$ cat src/rtl/write_ptr_ctrl.sv
// rtl/write_ptr_ctrl.sv - FIFO write-side pointer with full/almost-full/level/overflow flags; optional WRITE_PTR_SYNC_EN read-pointer synchroniser
module write_ptr_ctrl #(
  parameter int ADDR_SIZE = 4,
  parameter int AF_THRESH = (1 << ADDR_SIZE) - 1
) (
  input  logic                 clk_i,
  input  logic                 rst_i,
  input  logic [ADDR_SIZE:0]   rd_ptr_i,
  input  logic                 inc_i,
  input  logic                 clr_ovf_i,
  output logic [ADDR_SIZE:0]   ptr_o,
  output logic [ADDR_SIZE-1:0] addr_o,
  output logic                 fifo_full_o,
  output logic                 almost_full_o,
  output logic [ADDR_SIZE:0]   level_o,
  output logic                 overflow_o
);

  // Threshold in pointer width; AF_THRESH may equal the depth, which needs the extra bit.
  localparam logic [ADDR_SIZE:0] AF_LVL    = (ADDR_SIZE+1)'(AF_THRESH);
  // A full FIFO's write pointer equals the read pointer with its two top Gray bits flipped.
  localparam logic [ADDR_SIZE:0] FULL_MASK = (ADDR_SIZE+1)'(3 << (ADDR_SIZE - 1));

  logic [ADDR_SIZE:0] r_wbin;
  logic [ADDR_SIZE:0] r_ptr;
  logic [ADDR_SIZE:0] r_level;
  logic               r_full;
  logic               r_afull;
  logic               r_ovf;

  logic [ADDR_SIZE:0] w_rq;
  logic [ADDR_SIZE:0] w_rbin;
  logic               w_accept;
  logic [ADDR_SIZE:0] w_wbin_next;
  logic [ADDR_SIZE:0] w_gray_next;
  logic [ADDR_SIZE:0] w_level_next;
  logic               w_full_next;
  logic               w_afull_next;

`ifdef WRITE_PTR_SYNC_EN
  logic [ADDR_SIZE:0] r_sync1;
  logic [ADDR_SIZE:0] r_sync2;

  // Two-flop synchroniser bringing the read-domain Gray pointer into this clock domain.
  always_ff @(posedge clk_i or negedge rst_i) begin
    if (!rst_i) begin
      r_sync1 <= '0;
      r_sync2 <= '0;
    end else begin
      r_sync1 <= rd_ptr_i;
      r_sync2 <= r_sync1;
    end
  end

  assign w_rq = r_sync2;
`else
  assign w_rq = rd_ptr_i;
`endif

  // Gray to binary: each binary bit is the XOR of all Gray bits at or above it.
  always_comb begin
    w_rbin = '0;
    for (int i = 0; i <= ADDR_SIZE; i++) begin
      w_rbin[i] = ^(w_rq >> i);
    end
  end

  // Next-pointer and next-flag computation; flags are registered from these values.
  always_comb begin
    w_accept     = inc_i & ~r_full;
    w_wbin_next  = r_wbin + {{ADDR_SIZE{1'b0}}, w_accept};
    w_gray_next  = w_wbin_next ^ (w_wbin_next >> 1);
    w_level_next = w_wbin_next - w_rbin;
    w_full_next  = (w_gray_next == (w_rq ^ FULL_MASK));
    w_afull_next = (w_level_next >= AF_LVL);
  end

  // Pointer, level and full/almost-full registers.
  always_ff @(posedge clk_i or negedge rst_i) begin
    if (!rst_i) begin
      r_wbin  <= '0;
      r_ptr   <= '0;
      r_level <= '0;
      r_full  <= 1'b0;
      r_afull <= 1'b0;
    end else begin
      r_wbin  <= w_wbin_next;
      r_ptr   <= w_gray_next;
      r_level <= w_level_next;
      r_full  <= w_full_next;
      r_afull <= w_afull_next;
    end
  end

  // Sticky overflow: a rejected write sets it and takes priority over a clear.
  always_ff @(posedge clk_i or negedge rst_i) begin
    if (!rst_i) begin
      r_ovf <= 1'b0;
    end else if (inc_i && r_full) begin
      r_ovf <= 1'b1;
    end else if (clr_ovf_i) begin
      r_ovf <= 1'b0;
    end
  end

  assign ptr_o         = r_ptr;
  assign addr_o        = r_wbin[ADDR_SIZE-1:0];
  assign fifo_full_o   = r_full;
  assign almost_full_o = r_afull;
  assign level_o       = r_level;
  assign overflow_o    = r_ovf;

endmodule

$ cat config.mk
export PLATFORM = asap7
export DESIGN_NAME = write_ptr_ctrl
export DESIGN_NICKNAME = d
export VERILOG_FILES = /design/src/rtl/write_ptr_ctrl.sv
export SDC_FILE = /design/constraint.sdc
export NUM_CORES = 1
export LEC_CHECK = 0
export ABC_AREA = 1
export BUFFER_PORTS_ARGS = -buffer_cell BUFx2_ASAP7_75t_R
export CORE_MARGIN = 1.5
export CORE_UTILIZATION = 55
export CORNER = TC
export CTS_CLUSTER_DIAMETER = 15
export CTS_CLUSTER_SIZE = 8
export DETAILED_ROUTE_END_ITERATION = 12
export GPL_TIMING_DRIVEN = 0
export MAX_ROUTING_LAYER = M5
export PLACE_DENSITY = 0.83
export SLEW_MARGIN = 0
export SYNTH_ARGS = -nofsm -noshare
export SYNTH_HDL_FRONTEND = slang
export SYNTH_SLANG_ARGS = --single-unit
$ cat constraint.sdc
# times in ps, capacitances in fF
create_clock -name clk_i -period 390 [get_ports clk_i]
set_input_delay 58.5 -clock clk_i [delete_from_list [all_inputs] [get_ports clk_i]]
set_output_delay 58.5 -clock clk_i [all_outputs]
set_load 10 [all_outputs]
Yosys cells after proc, flatten, opt, wreduce, memory -nomap -nowiden
Index checks and enable logic that the tools add are counted.
Word-level totals
  register bits: 18
  bits of input ports: 9
  output and inout bits: 17
  word-level logic and storage cells: 23
Operators by class
  add/sub/neg operators: 2
  order comparisons: 1
  eq/ne operators: 1
  multiplexer cells: 2
  bitwise logic cells: 4
  reduce and logical (&&, ||, !) cells: 7
Operators by type and width (count)
  $reduce_xor 5->1: 5
  $add 5x1->5: 1
  $eq 5x5->1: 1
  $ge 5x4->1 const B: 1
  $sub 5x5->5: 1
  $xor 5x4->5: 1
  $mux 1: 2
  $not 2->2: 1
  $reduce_bool 2->1: 1
  $and 1x1->1: 1
  $logic_and 1x1->1: 1
  $not 1->1: 1

Depth between registers and ports, before layout
Gate-level depths: netlist of run 1.
  depth after elaboration: 5
  depth in mapped cells: 11
  mapped depth without buffers: 11

Worst setup path after synthesis of run 1
No wires, ideal clock.
  kind: reg2reg
  start point: register r_wbin[0]
  end point: register r_afull, in the netlist almost_full_o
  library setup time: 23.0 ps
  arrival time: 326.3 ps
  data required time: 367.0 ps
  path slack: 40.7 ps
  stages on the path, launching flop included: 12
  path buffers: 0
  period minus slack after synthesis: 349.3 ps
  path through: DFFASRHQNx1 > INVx2 > NOR2x1 > NOR2x2 > INVx1 > OAI21x1 > FAx1 > INVx1 > NAND3x1 > AOI21x1 > XOR2x1 > NAND2x2
Between the ends
  cells in the longest elaborated chain, start to end: 3
Ends and longest elaborated chain
  start, declared: line 24  | logic [ADDR_SIZE:0] r_wbin;
  start signal, assigned: line 87  | r_wbin <= w_wbin_next;
  $add 5x1->5: line 71  | w_wbin_next = r_wbin + {{ADDR_SIZE{1'b0}}, w_accept};
  via w_wbin_next[0]: line 34  | logic [ADDR_SIZE:0] w_wbin_next;
  $sub 5x5->5: line 73  | w_level_next = w_wbin_next - w_rbin;
  $ge 5x4->1: line 75  | w_afull_next = (w_level_next >= AF_LVL);
  via w_afull_next: line 38  | logic w_afull_next;
  end signal, assigned: line 91  | r_afull <= w_afull_next;
  end, declared: line 28  | logic r_afull;
The timed path passes the listed nets, and every way through them passes these cells.
A chain may end at the register's enable or synchronous reset.

Worst setup path after layout of run 1
  start point: register r_full, in the netlist fifo_full_o
  end point: register r_afull, in the netlist almost_full_o
Between the ends
  cells in the longest elaborated chain, start to end: 5
Ends and longest elaborated chain
  start, declared: line 27  | logic r_full;
  start signal, assigned: line 90  | r_full <= w_full_next;
  $not 1->1: line 70  | w_accept = inc_i & ~r_full;
  $and 1x1->1: line 70
  $add 5x1->5: line 71
  via w_wbin_next[0]: line 34
  $sub 5x5->5: line 73
  $ge 5x4->1: line 75
  via w_afull_next: line 38
The timed path passes the listed nets, and every way through them passes these cells.

==> impl_metrics.prom, run 1 <==
# TYPE chip_impl_metric gauge
chip_impl_info{name="run_status",value="complete, no violations"} 1
chip_impl_metric{name="place_area",unit="um2"} 20.57
chip_impl_metric{name="synthToLayoutAreaGrowth",unit="%"} 24.35
chip_impl_metric{name="detail_route.vias_per_cell",unit=""} 4.971
chip_impl_metric{name="postLayoutCoreUtil",unit=""} 0.7059
chip_impl_metric{name="io-pin-count",unit=""} 26
chip_impl_metric{name="slew_viol_final",unit=""} 0
chip_impl_metric{name="slew_headroom",unit=""} 0.7631
chip_impl_metric{name="wl_per_cell",unit="um"} 1.299
chip_impl_metric{name="worst_pin_slew",unit="ps"} 75.81
chip_impl_metric{name="drt_wl_total",unit="um"} 265
chip_impl_metric{name="first_iter_violations",unit=""} 39
chip_impl_metric{name="setup_viol",unit=""} 0
chip_impl_metric{name="grt_util_m4",unit=""} 0.01049
chip_impl_info{name="worstPathCellList",value="AND2x2 > NOR2x1 > NOR2x2 > INVx1 > OAI21x1 > FAx1 > INVx1 > NAND3x1 > AOI21x1 > XOR2x1 > NAND2x2"} 1
chip_impl_metric{name="number_of_global_route_vias_before_repair",unit=""} 1033
chip_impl_metric{name="yosys_warnings",unit=""} 1
chip_impl_metric{name="die_span_x",unit="um"} 8.540
chip_impl_metric{name="grtUsagem2",unit=""} 0.08753
chip_impl_metric{name="gp_weighted_congestion",unit=""} 0.5355
chip_impl_metric{name="globalRoutem3Util",unit=""} 0.1124
chip_impl_metric{name="syn_area",unit="um2"} 16.88
chip_impl_metric{name="post_route_cells_drive_above_1_share",unit=""} 0.3902
chip_impl_metric{name="cts_buffer_depth",unit=""} 2
chip_impl_metric{name="design.final.nets",unit=""} 175
chip_impl_metric{name="cts_inserted_buffers",unit=""} 3
chip_impl_metric{name="htree_num_levels",unit=""} 1
chip_impl_metric{name="worstPathRequired",unit="ps"} 418
chip_impl_metric{name="initial_utilization",unit=""} 0.5677
chip_impl_metric{name="cellPowerDensity",unit="nW/um2"} 23640
chip_impl_info{name="worst_hold_path_type",value="in2async"} 1
chip_impl_metric{name="fin_worst_skew",unit="ps"} 3.773
chip_impl_metric{name="port-buffer-count",unit=""} 25
chip_impl_metric{name="post_synth.cell_area_avg",unit="um2"} 0.1419
chip_impl_metric{name="grt_pass1_wl",unit="um"} 438
chip_impl_metric{name="yosysSeqAreaShare",unit=""} 0.3817
chip_impl_metric{name="overflow",unit=""} 0
chip_impl_info{name="class_of_the_most_critical_setup_path",value="reg2reg"} 1
chip_impl_metric{name="timing.max_cap.violations",unit=""} 0
chip_impl_metric{name="max_freq",unit="MHz"} 2955
chip_impl_metric{name="grt_usage",unit=""} 0.06387
chip_impl_metric{name="coreArea",unit="um2"} 29.74
chip_impl_info{name="cts.root.buffer_cell",value="BUFx2_ASAP7_75t_R"} 1
chip_impl_info{name="grt_setup_unrepaired",value="false"} 1
chip_impl_metric{name="clock_sinks",unit=""} 17
chip_impl_metric{name="postCtsResizedCells",unit=""} 0
chip_impl_metric{name="syn-instance-count",unit=""} 119
chip_impl_metric{name="worst_voltage_drop_across_the_vdd_grid",unit="uV"} 11480
chip_impl_metric{name="worst_setup_hold_path_clk_slew",unit="ps"} 31
chip_impl_metric{name="yosys_register_bits",unit=""} 17
chip_impl_metric{name="nFillCells",unit=""} 163
chip_impl_metric{name="power.total",unit="mW"} 0.4964
chip_impl_metric{name="grt_start_max_net_pins",unit=""} 18
chip_impl_metric{name="final.setup.tns",unit="ps"} 0
chip_impl_metric{name="finish.instance_area",unit="um2"} 21.00
chip_impl_metric{name="clock_latency_of_the_later_clocked_register_in_the_worst_skew_pair",unit="ps"} 45
chip_impl_metric{name="final_period_minus_worst_setup_slack",unit="ps"} 338.4
chip_impl_metric{name="dr_total_vias",unit=""} 1014
chip_impl_metric{name="power.static_leakage",unit="nW"} 12.51
chip_impl_metric{name="first_pass_iters",unit=""} 2
chip_impl_info{name="start_kind",value="flop"} 1
chip_impl_metric{name="post-route-period-util",unit=""} 0.8677
chip_impl_info{name="critPathMostFrequentCell",value="INVx1_ASAP7_75t_R"} 1
chip_impl_info{name="grt_most_used_layer",value="M3"} 1
chip_impl_info{name="element_type_at_the_critical_path_end",value="flop"} 1
chip_impl_metric{name="dpl_wire_length",unit="um"} 238
chip_impl_metric{name="drt_drc_violations_left",unit=""} 0
chip_impl_metric{name="data_arrival_time_of_the_worst_path",unit="ps"} 367
chip_impl_metric{name="post-cts-setup-buffers",unit=""} 0
chip_impl_info{name="crit_path_max_delay_cell_type",value="DFFASRHQNx1_ASAP7_75t_R"} 1
chip_impl_metric{name="die_h",unit="um"} 8.540
chip_impl_info{name="tritoncts",value="built"} 1
chip_impl_metric{name="placementRows",unit=""} 20
chip_impl_metric{name="cts_hold_buffers",unit=""} 0
chip_impl_metric{name="timing_hold_violations_final",unit=""} 0
chip_impl_metric{name="crit_path_max_incr_delay",unit="ps"} 78
chip_impl_metric{name="netlist-cell-type-count",unit=""} 23
chip_impl_metric{name="antenna_cells",unit=""} 0
chip_impl_metric{name="postRouteAntennaNets",unit=""} 0
chip_impl_metric{name="critical_path_peak_fanout",unit=""} 4
chip_impl_metric{name="die_area",unit="um2"} 72.93
==> layout make-up <==
type / instances / area, um2 / share of cell area
clock buffers: 4 / 0.4228 / 0.02014
inverters: 33 / 1.545 / 0.07361
flip-flops and latches: 17 / 6.444 / 0.3069
repair buffers: 25 / 1.823 / 0.08681
multi-input cells: 68 / 8.850 / 0.4215
tie cells: 17 / 0.7436 / 0.03542
well taps: 40 / 1.166 / 0.05556
==> worst paths after layout <==
path,end,slack (ps),depth (start not counted),startpoint
max,almost_full_o$_DFF_PN0_,52,11,fifo_full_o$_DFF_PN0_
min,ptr_o[0]$_DFF_PN0_,15,1,rst_i
max reg2reg,almost_full_o$_DFF_PN0_,52,11,fifo_full_o$_DFF_PN0_
min reg2reg,overflow_o$_DFFE_PN0P_,67,2,overflow_o$_DFFE_PN0P_
max in group asynchronous,r_wbin[3]$_DFF_PN0_,352,1,rst_i
min in group clk_i,overflow_o$_DFFE_PN0P_,32,3,clr_ovf_i
==> cells in the final DEF, fill, tap and decap left out <==
cell type	Yosys	routed
XOR2x2_ASAP7_75t_R	15	15
BUFx2_ASAP7_75t_R	0	28
NOR3x2_ASAP7_75t_R	1	1
NOR2x2_ASAP7_75t_R	2	2
NAND2x2_ASAP7_75t_R	3	3
AND3x1_ASAP7_75t_R	3	3
AND2x2_ASAP7_75t_R	2	2
AOI21x1_ASAP7_75t_R	7	7
OAI21x1_ASAP7_75t_R	6	6
TIEHIx1_ASAP7_75t_R	1	17
INVx2_ASAP7_75t_R	5	5
NAND2x1_ASAP7_75t_R	8	8
NOR2x1_ASAP7_75t_R	7	7
XNOR2x2_ASAP7_75t_R	4	4
OR2x2_ASAP7_75t_R	2	2
NAND3x1_ASAP7_75t_R	2	2
INVx3_ASAP7_75t_R	1	1
INVx1_ASAP7_75t_R	27	27
NOR3x1_ASAP7_75t_R	1	1
FAx1_ASAP7_75t_R	1	1
XOR2x1_ASAP7_75t_R	2	2
BUFx10_ASAP7_75t_R	0	1
AO22x1_ASAP7_75t_R	1	1
XNOR2x1_ASAP7_75t_R	1	1
DFFASRHQNx1_ASAP7_75t_R	17	17
==> worst max-delay path: cells and delay by family (launching register included) <==
| kind | cells | cell delay (ps) |
|---|---|---|
| AOI/OAI and AO/OA | 2 | 34 |
| DFF | 1 | 78 |
| xor gates and xnor gates | 1 | 32 |
| and+or+nand+nor | 5 | 113 |
| buffers and inverters | 2 | 36 |
| adders and majority gates | 1 | 26 |
==> layer usage <==
| layer | wire (um) | part of all wire |
|---|---|---|
| M2 | 84 | 0.32 |
| M3 | 147 | 0.55 |
| M4 | 15 | 0.057 |
| M5 | 18 | 0.068 |
| M6 | 0 | 0 |
| M7 | 0 | 0 |
==> metrics by stage <==
step / instances / hold WS (ps) / setup WS, ps
finish: 204 / 15.30 / 51.58
global route: 204 / 14.86 / 39.20
CTS: 204 / 15.95 / 50.05
detailed placement: 200 / 68.10 / 41.58
global placement: 200 / 69.05 / 43.85
floorplan: 135 / 37.34 / 40.68
==> cells in the mapped netlist <==
library cell             count  area share
NAND2x2_ASAP7_75t_R          3       0.026
XNOR2x2_ASAP7_75t_R          4       0.038
OR2x2_ASAP7_75t_R            2       0.010
NOR2x1_ASAP7_75t_R           7       0.036
NAND2x1_ASAP7_75t_R          8       0.041
INVx3_ASAP7_75t_R            1      0.0043
AND3x1_ASAP7_75t_R           3       0.016
FAx1_ASAP7_75t_R             1       0.012
NOR3x2_ASAP7_75t_R           1       0.017
INVx2_ASAP7_75t_R            5       0.017
AND2x2_ASAP7_75t_R           2       0.010
AO22x1_ASAP7_75t_R           1      0.0078
NAND3x1_ASAP7_75t_R          2       0.019
DFFASRHQNx1_ASAP7_75t_R     17        0.38
TIEHIx1_ASAP7_75t_R          1      0.0026
NOR3x1_ASAP7_75t_R           1      0.0095
XOR2x2_ASAP7_75t_R          15        0.14
XNOR2x1_ASAP7_75t_R          1       0.010
XOR2x1_ASAP7_75t_R           2       0.021
INVx1_ASAP7_75t_R           27       0.070
NOR2x2_ASAP7_75t_R           2       0.017
AOI21x1_ASAP7_75t_R          7       0.048
OAI21x1_ASAP7_75t_R          6       0.041
==> registers in the layout, summed over array words and instances (netlist names) <==
| signal | count |
|---|---|
| level_o | 5 |
| fifo_full_o | 1 |
| ptr_o | 5 |
| almost_full_o | 1 |
| overflow_o | 1 |
| r_wbin | 4 |
==> logic make-up (layout without fill, tap and decap cells) <==
| logic type | after synthesis | count (layout) | share of synthesized area |
|---|---|---|---|
| other cells | 1 | 17 | 0.002591 |
| xor+xnor | 22 | 22 | 0.2116 |
| simple gates | 31 | 31 | 0.2029 |
| buf+inv | 33 | 62 | 0.09154 |
| flops | 17 | 17 | 0.3817 |
| compound gates | 14 | 14 | 0.09758 |
| fa+ha+maj | 1 | 1 | 0.01209 |
==> power breakdown <==
part / switching [mW] / internal (mW) / total, mW
sequential: 0.0184 / 0.0921 / 0.111
combinational: 0.225 / 0.125 / 0.350
clock: 0.0167 / 0.0187 / 0.0354
No activity file was read; power rests on OpenSTA's default activity.
==> inputs of run 2 (changes only) <==
- ABC_AREA: 1 -> not set
- CORE_UTILIZATION: 55 -> 53
- MAX_ROUTING_LAYER: M5 -> not set
- PLACE_DENSITY: 0.83 -> 0.81
==> run 2 against run 1 <==
First-iteration DRC count down 54%. Flip-flop and latch count did not move. Utilization rose by 1.7 points. Clock skew decreased by 0.49 ps. Die area shrank 7.7%. Cell area decreased by 13%. Via count decreased by 14%. Register-to-register slack worse by 22 ps. Non-clock buffer count did not move.
==> impl_metrics.prom, run 2 <==
# TYPE chip_impl_metric gauge
chip_impl_info{name="run_status",value="complete, no violations"} 1
chip_impl_metric{name="worstPathRequired",unit="ps"} 416
chip_impl_info{name="element_type_at_the_critical_path_end",value="flop"} 1
chip_impl_metric{name="finish.instance_area",unit="um2"} 18.23
chip_impl_info{name="grt_most_used_layer",value="M3"} 1
chip_impl_metric{name="area_share_of_the_largest_cell_type_after_synthesis",unit=""} 0.4487
chip_impl_metric{name="clock_sinks",unit=""} 17
chip_impl_metric{name="cts_inserted_buffers",unit=""} 3
chip_impl_metric{name="grt_start_max_net_pins",unit=""} 18
chip_impl_metric{name="first_iter_violations",unit=""} 18
chip_impl_metric{name="worst_voltage_drop_across_the_vdd_grid",unit="uV"} 11040
chip_impl_metric{name="gp_weighted_congestion",unit=""} 0.4627
chip_impl_metric{name="slew_viol_final",unit=""} 0
chip_impl_info{name="cts.root.buffer_cell",value="BUFx2_ASAP7_75t_R"} 1
chip_impl_metric{name="htree_num_levels",unit=""} 1
chip_impl_metric{name="number_of_global_route_vias_before_repair",unit=""} 944
chip_impl_metric{name="post-route-period-util",unit=""} 0.9723
chip_impl_metric{name="fin_worst_skew",unit="ps"} 3.281
chip_impl_metric{name="grt_pass1_wl",unit="um"} 398
chip_impl_metric{name="yosys_register_bits",unit=""} 17
chip_impl_metric{name="overflow",unit=""} 0
chip_impl_metric{name="die_area",unit="um2"} 67.32
chip_impl_info{name="class_of_the_most_critical_setup_path",value="in2reg"} 1
chip_impl_metric{name="post_route_cells_drive_above_1_share",unit=""} 0.4779
chip_impl_metric{name="cts_hold_buffers",unit=""} 0
chip_impl_metric{name="drt_drc_violations_left",unit=""} 0
chip_impl_metric{name="crit_path_max_incr_delay",unit="ps"} 47
chip_impl_info{name="post_synth_most_frequent_cells",value="INVx1_ASAP7_75t_R (18), DFFASRHQNx1_ASAP7_75t_R (17), XNOR2x2_ASAP7_75t_R (16)"} 1
chip_impl_metric{name="critical_path_buf_inv_count",unit=""} 1
chip_impl_metric{name="async_reset_ff_frac",unit=""} 1.000
chip_impl_metric{name="netlist-cell-type-count",unit=""} 26
chip_impl_info{name="tritoncts",value="built"} 1
chip_impl_info{name="dominant_synthesized_flop_cell",value="DFFASRHQNx1_ASAP7_75t_R"} 1
chip_impl_metric{name="final_period_minus_worst_setup_slack",unit="ps"} 379.2
chip_impl_info{name="synth_area_leaders",value="DFFASRHQNx1_ASAP7_75t_R (45%), XNOR2x2_ASAP7_75t_R (18%), INVx1_ASAP7_75t_R (5.5%)"} 1
chip_impl_metric{name="initial_utilization",unit=""} 0.5700
chip_impl_info{name="crit_path_max_delay_cell_type",value="XNOR2x2_ASAP7_75t_R"} 1
chip_impl_metric{name="cellPowerDensity",unit="nW/um2"} 25210
chip_impl_info{name="synth_top_cell_by_area",value="DFFASRHQNx1_ASAP7_75t_R"} 1
chip_impl_info{name="dominant_cell_by_count_in_the_synthesized_netlist",value="INVx1_ASAP7_75t_R"} 1
chip_impl_metric{name="grt_util_m4",unit=""} 0.01755
chip_impl_metric{name="placementRows",unit=""} 18
chip_impl_metric{name="yosysSeqAreaShare",unit=""} 0.4487
chip_impl_info{name="grt_setup_unrepaired",value="false"} 1
chip_impl_metric{name="syn-instance-count",unit=""} 91
chip_impl_metric{name="post_synth.cell_area_avg",unit="um2"} 0.1578
chip_impl_metric{name="cts_buffer_depth",unit=""} 2
chip_impl_metric{name="slew_headroom",unit=""} 0.7717
chip_impl_metric{name="antenna_cells",unit=""} 0
chip_impl_info{name="worstPathCellList",value="BUFx2 > XNOR2x1 > XNOR2x2 > XNOR2x2 > XNOR2x1 > NAND2x1 > FAx1 > XNOR2x2 > XNOR2x2 > AND3x1 > AO21x2"} 1
chip_impl_metric{name="postLayoutCoreUtil",unit=""} 0.7234
chip_impl_metric{name="timing_hold_violations_final",unit=""} 0
chip_impl_metric{name="wl_per_cell",unit="um"} 1.331
chip_impl_info{name="path_delay_family",value="XOR/XNOR gates"} 1
chip_impl_metric{name="dr_total_vias",unit=""} 871
chip_impl_info{name="most_common_cell_after_layout_fill_and_taps_aside",value="BUFx2_ASAP7_75t_R"} 1
chip_impl_info{name="start_kind",value="input port"} 1
chip_impl_metric{name="nFillCells",unit=""} 140
chip_impl_metric{name="die_h",unit="um"} 8.205
chip_impl_metric{name="setup_viol",unit=""} 0
chip_impl_metric{name="io-pin-count",unit=""} 26
chip_impl_metric{name="power.total",unit="mW"} 0.4594
chip_impl_metric{name="grt_usage",unit=""} 0.04512
chip_impl_metric{name="worst_setup_hold_path_clk_slew",unit="ps"} 27
chip_impl_metric{name="data_arrival_time_of_the_worst_path",unit="ps"} 406
chip_impl_metric{name="ff_latch_area",unit="um2"} 6.444
chip_impl_metric{name="die_span_x",unit="um"} 8.205
chip_impl_metric{name="synthToLayoutAreaGrowth",unit="%"} 26.91
chip_impl_metric{name="max_freq",unit="MHz"} 2637
chip_impl_metric{name="place_area",unit="um2"} 17.93
chip_impl_metric{name="globalRoutem3Util",unit=""} 0.1004
chip_impl_metric{name="syn_area",unit="um2"} 14.36
chip_impl_info{name="worst_hold_path_type",value="in2async"} 1
chip_impl_metric{name="detail_route.vias_per_cell",unit=""} 5.064
chip_impl_metric{name="postCtsResizedCells",unit=""} 0
chip_impl_metric{name="post-cts-setup-buffers",unit=""} 0
chip_impl_metric{name="power.static_leakage",unit="nW"} 10.97
chip_impl_metric{name="clock_latency_of_the_later_clocked_register_in_the_worst_skew_pair",unit="ps"} 43
chip_impl_metric{name="port-buffer-count",unit=""} 25
chip_impl_metric{name="grtUsagem2",unit=""} 0.07713
chip_impl_metric{name="first_pass_iters",unit=""} 2
chip_impl_metric{name="dpl_wire_length",unit="um"} 202.4
chip_impl_metric{name="yosys_warnings",unit=""} 1
chip_impl_metric{name="coreArea",unit="um2"} 25.19
chip_impl_info{name="layout.cells.most_common_list",value="BUFx2_ASAP7_75t_R (29), INVx1_ASAP7_75t_R (18), DFFASRHQNx1_ASAP7_75t_R (17), TIEHIx1_ASAP7_75t_R (17), XNOR2x2_ASAP7_75t_R (16)"} 1
chip_impl_metric{name="design.final.nets",unit=""} 147
chip_impl_metric{name="multi_input_area",unit="um2"} 6.721
chip_impl_metric{name="worst_pin_slew",unit="ps"} 73.07
chip_impl_metric{name="timing.max_cap.violations",unit=""} 0
chip_impl_info{name="critPathMostFrequentCell",value="XNOR2x2_ASAP7_75t_R"} 1
chip_impl_metric{name="critical_path_peak_fanout",unit=""} 4
chip_impl_metric{name="drt_wl_total",unit="um"} 229
chip_impl_metric{name="postRouteAntennaNets",unit=""} 0
[run 2: stage by stage]
stage / cells / setup TNS, ps / hold WS (ps) / setup WS, ps
after global placement: 168 / -38.15 / 69.52 / -30.18
after detailed placement: 168 / -49.88 / 69.59 / -33.63
after floorplan: 107 / 0 / 37.34 / 6.131
final: 172 / 0 / 17.55 / 10.80
after global routing: 172 / 0 / 16.04 / 4.364
after CTS: 172 / 0 / 17.49 / 11.19
[run 2: cells by family (layout without fill, tap and decap cells)]
| family | after synthesis | in the layout | synth area share |
|---|---|---|---|
| other | 1 | 17 | 0.003046 |
| flip-flops | 17 | 17 | 0.4487 |
| buffers and inverters | 23 | 52 | 0.08020 |
| AND/OR/NAND/NOR | 14 | 14 | 0.09137 |
| AO/OA/AOI/OAI | 10 | 10 | 0.08020 |
| XOR/XNOR | 24 | 24 | 0.2721 |
| adder cells (fa/ha/maj) | 2 | 2 | 0.02437 |
[run 2: routing by layer]
layer,up-vias,wire (um)
M1,336,-
M2,475,70
M3,46,119
M4,14,24
M5,0,14
M6,0,0
M7,-,0
[run 2: final cells by class]
class                           count  share of cell area
Inverter                           23             0.06320
Tie cell                           17             0.04080
Multi-Input combinational cell     50              0.3688
Tap cell                           36             0.05760
Clock buffer                        4             0.01600
Timing Repair Buffer               25              0.1000
Sequential cell                    17              0.3536
[run 2: final timing paths]
kind                                   startpoint                 endpoint  slack (ps)  cells past startpoint
hold / removal                              rst_i      r_wbin[3]$_DFF_PN0_          18                      1
setup reg to reg              r_wbin[0]$_DFF_PN0_  almost_full_o$_DFF_PN0_          29                      8
min in group clk_i                          inc_i   overflow_o$_DFFE_PN0P_          34                      2
setup / recovery                      rd_ptr_i[4]  almost_full_o$_DFF_PN0_          11                     11
max in group asynchronous                   rst_i      r_wbin[1]$_DFF_PN0_         351                      1
hold reg to reg            overflow_o$_DFFE_PN0P_   overflow_o$_DFFE_PN0P_          69                      2
[run 2: report_power, final]
group	internal, mW	switching (mW)	total (mW)
Combinational	0.132	0.195	0.327
Sequential	0.0935	0.0139	0.107
Clock	0.0105	0.0148	0.0253
==> inputs of run 3 (changes only) <==
- CORE_UTILIZATION: 53 -> 57
- PLACE_DENSITY: 0.81 -> 0.86
- clock period: 390 -> 446 ps (I/O delays scaled with it)
==> run 3 against run 2 <==
Non-clock buffer count stayed put. Global-route usage hardly changed. Clock skew is 0.57 ps higher. Hold slack better by 6.9 ps. Combinational power is 13% lower. Sequential power is 12% lower. Cell area stayed put. Register-to-register slack better by 58 ps. First-iteration DRC count is 83% higher. Via count is 1.6% lower. Die area is 4.5% lower. Flip-flop and latch count stayed put. Critical path type unchanged. Largest cell class unchanged.
==> impl_metrics.prom, run 3 (synthesis results as in run 2) <==
# TYPE chip_impl_metric gauge
chip_impl_info{name="run_status",value="complete, no violations"} 1
chip_impl_info{name="most_common_cell_after_layout_fill_and_taps_aside",value="BUFx2_ASAP7_75t_R"} 1
chip_impl_metric{name="design.final.nets",unit=""} 147
chip_impl_metric{name="synthToLayoutAreaGrowth",unit="%"} 26.91
chip_impl_metric{name="worst_pin_slew",unit="ps"} 71.04
chip_impl_info{name="grt_setup_unrepaired",value="false"} 1
chip_impl_metric{name="antenna_cells",unit=""} 0
chip_impl_info{name="start_kind",value="input port"} 1
chip_impl_info{name="tritoncts",value="built"} 1
chip_impl_info{name="layout.cells.most_common_list",value="BUFx2_ASAP7_75t_R (29), INVx1_ASAP7_75t_R (18), DFFASRHQNx1_ASAP7_75t_R (17), TIEHIx1_ASAP7_75t_R (17), XNOR2x2_ASAP7_75t_R (16)"} 1
chip_impl_metric{name="final-instance-count-excl-fill",unit=""} 172
chip_impl_info{name="rr_endpoint",value="almost_full_o$_DFF_PN0_"} 1
chip_impl_metric{name="place_inst",unit=""} 168
chip_impl_info{name="route.top_layer_used",value="M5"} 1
chip_impl_metric{name="timing_hold_violations_final",unit=""} 0
chip_impl_metric{name="postCtsResizedCells",unit=""} 0
chip_impl_metric{name="gp_weighted_congestion",unit=""} 0.4610
chip_impl_metric{name="coreArea",unit="um2"} 24.14
chip_impl_info{name="cts.root.buffer_cell",value="BUFx2_ASAP7_75t_R"} 1
chip_impl_metric{name="worst_voltage_drop_across_the_vdd_grid",unit="uV"} 8849
chip_impl_metric{name="number_of_global_route_vias_before_repair",unit=""} 834
chip_impl_metric{name="final.setup.tns",unit="ps"} 0
chip_impl_metric{name="worstPathRequired",unit="ps"} 474
chip_impl_metric{name="clock_sinks",unit=""} 17
chip_impl_metric{name="grt_pass1_wl",unit="um"} 374
chip_impl_metric{name="cellPowerDensity",unit="nW/um2"} 22030
chip_impl_metric{name="die_span_x",unit="um"} 8.019
chip_impl_metric{name="timing.max_cap.violations",unit=""} 0
chip_impl_metric{name="drt_drc_violations_left",unit=""} 0
chip_impl_metric{name="reg2reg_depth",unit=""} 8
chip_impl_metric{name="holdWs",unit="ps"} 24.50
chip_impl_metric{name="grt_start_max_net_pins",unit=""} 18
chip_impl_metric{name="routed-wl-m4",unit="um"} 16
chip_impl_metric{name="m2_length",unit="um"} 70
chip_impl_info{name="r2r_start",value="r_wbin[0]$_DFF_PN0_"} 1
chip_impl_metric{name="first_pass_iters",unit=""} 3
chip_impl_metric{name="postRouteAntennaNets",unit=""} 0
chip_impl_metric{name="initial_utilization",unit=""} 0.5948
chip_impl_metric{name="max_freq",unit="MHz"} 2611
chip_impl_metric{name="cts_buffer_depth",unit=""} 2
chip_impl_metric{name="post_route_cells_drive_above_1_share",unit=""} 0.4779
chip_impl_metric{name="dpl_wire_length",unit="um"} 195.9
chip_impl_metric{name="power.static_leakage",unit="nW"} 10.97
chip_impl_metric{name="worst_setup_hold_path_clk_slew",unit="ps"} 27
chip_impl_info{name="element_type_at_the_critical_path_end",value="flop"} 1
chip_impl_info{name="worst_hold_path_type",value="in2async"} 1
chip_impl_metric{name="placementRows",unit=""} 18
chip_impl_metric{name="setup_viol",unit=""} 0
chip_impl_metric{name="grt_usage",unit=""} 0.04548
chip_impl_metric{name="detail_route.vias_per_cell",unit=""} 4.983
chip_impl_metric{name="ff2ff_setup_slack",unit="ps"} 87
chip_impl_metric{name="clock_latency_of_the_later_clocked_register_in_the_worst_skew_pair",unit="ps"} 44
chip_impl_metric{name="first_iter_violations",unit=""} 33
chip_impl_metric{name="post-cts-setup-buffers",unit=""} 0
chip_impl_metric{name="htree_num_levels",unit=""} 1
chip_impl_metric{name="cts_inserted_buffers",unit=""} 3
chip_impl_metric{name="final_period_minus_worst_setup_slack",unit="ps"} 383.0
chip_impl_metric{name="post-route-period-util",unit=""} 0.8587
chip_impl_metric{name="dr_total_vias",unit=""} 857
chip_impl_metric{name="port-buffer-count",unit=""} 25
chip_impl_info{name="class_of_the_most_critical_setup_path",value="in2reg"} 1
chip_impl_metric{name="slew_headroom",unit=""} 0.7780
chip_impl_metric{name="die_h",unit="um"} 8.019
chip_impl_metric{name="critical_path_peak_fanout",unit=""} 4
chip_impl_metric{name="die_area",unit="um2"} 64.30
chip_impl_metric{name="overflow",unit=""} 0
chip_impl_metric{name="cts_hold_buffers",unit=""} 0
chip_impl_metric{name="fin_worst_skew",unit="ps"} 3.848
chip_impl_metric{name="drt_wl_total",unit="um"} 222
chip_impl_metric{name="slew_viol_final",unit=""} 0
chip_impl_metric{name="routed-wl-m3",unit="um"} 118
chip_impl_metric{name="wl_per_cell",unit="um"} 1.291
chip_impl_metric{name="io-pin-count",unit=""} 26
chip_impl_metric{name="data_arrival_time_of_the_worst_path",unit="ps"} 411
## run 3: stage by stage
step | power, mW | utilization | cell area, um2 | setup WS, ps
detailed placement | 0.3830 | 0.7428 | 17.93 | 15.30
global route | 0.4153 | 0.7548 | 18.23 | 54.19
global placement | 0.3782 | 0.7428 | 17.93 | 17.77
floorplan | 0.3396 | - | 15.06 | 53.73
CTS | 0.4046 | 0.7548 | 18.23 | 62.32
finish | 0.4015 | 0.7548 | 18.23 | 63.00
## run 3: where the power goes
group	total (mW)	switching (mW)	internal, mW
clock	0.0223	0.0132	0.00914
combinational	0.285	0.170	0.115
sequential	0.0942	0.0124	0.0817
total	0.402	0.195	0.206
## run 3: worst max path at each step
stage	start	endpoint	slack (ps)	depth (start not counted)
finish	rd_ptr_i[4]	almost_full_o$_DFF_PN0_	63	11
detailed placement	rd_ptr_i[4]	almost_full_o$_DFF_PN0_	15	11
floorplan	rd_ptr_i[4]	almost_full_o$_DFF_PN0_	54	10
global route	rd_ptr_i[4]	almost_full_o$_DFF_PN0_	54	11
CTS	rd_ptr_i[4]	almost_full_o$_DFF_PN0_	62	11
global placement	rd_ptr_i[3]	almost_full_o$_DFF_PN0_	18	11
## run 3: final cells by class
class | count | area (um2)
clock buffers | 4 | 0.2916
fillers | 122 | 5.919
inverters | 23 | 1.152
multi-input cells | 50 | 6.721
flip-flops and latches | 17 | 6.444
well taps | 36 | 1.050
tie cells | 17 | 0.7436
repair buffers | 25 | 1.823
## run 3: per-layer routing
| metal | global-route usage | vias up |
|---|---|---|
| M2 | 0.08067 | 453 |
| M4 | 0.01240 | 19 |
| M1 | - | 335 |
| M3 | 0.09575 | 50 |
| M5 | 0.03340 | 0 |
| M6 | 0 | 0 |
| M7 | 0 | - |
## run 3: worst max-delay path, cell delays in order
cell                 delay [ps]
BUFx2_ASAP7_75t_R            21
XNOR2x1_ASAP7_75t_R          28
XNOR2x2_ASAP7_75t_R          45
XNOR2x2_ASAP7_75t_R          37
XNOR2x1_ASAP7_75t_R          28
NAND2x1_ASAP7_75t_R          18
FAx1_ASAP7_75t_R             43
XNOR2x2_ASAP7_75t_R          47
XNOR2x2_ASAP7_75t_R          30
AND3x1_ASAP7_75t_R           25
AO21x2_ASAP7_75t_R           21
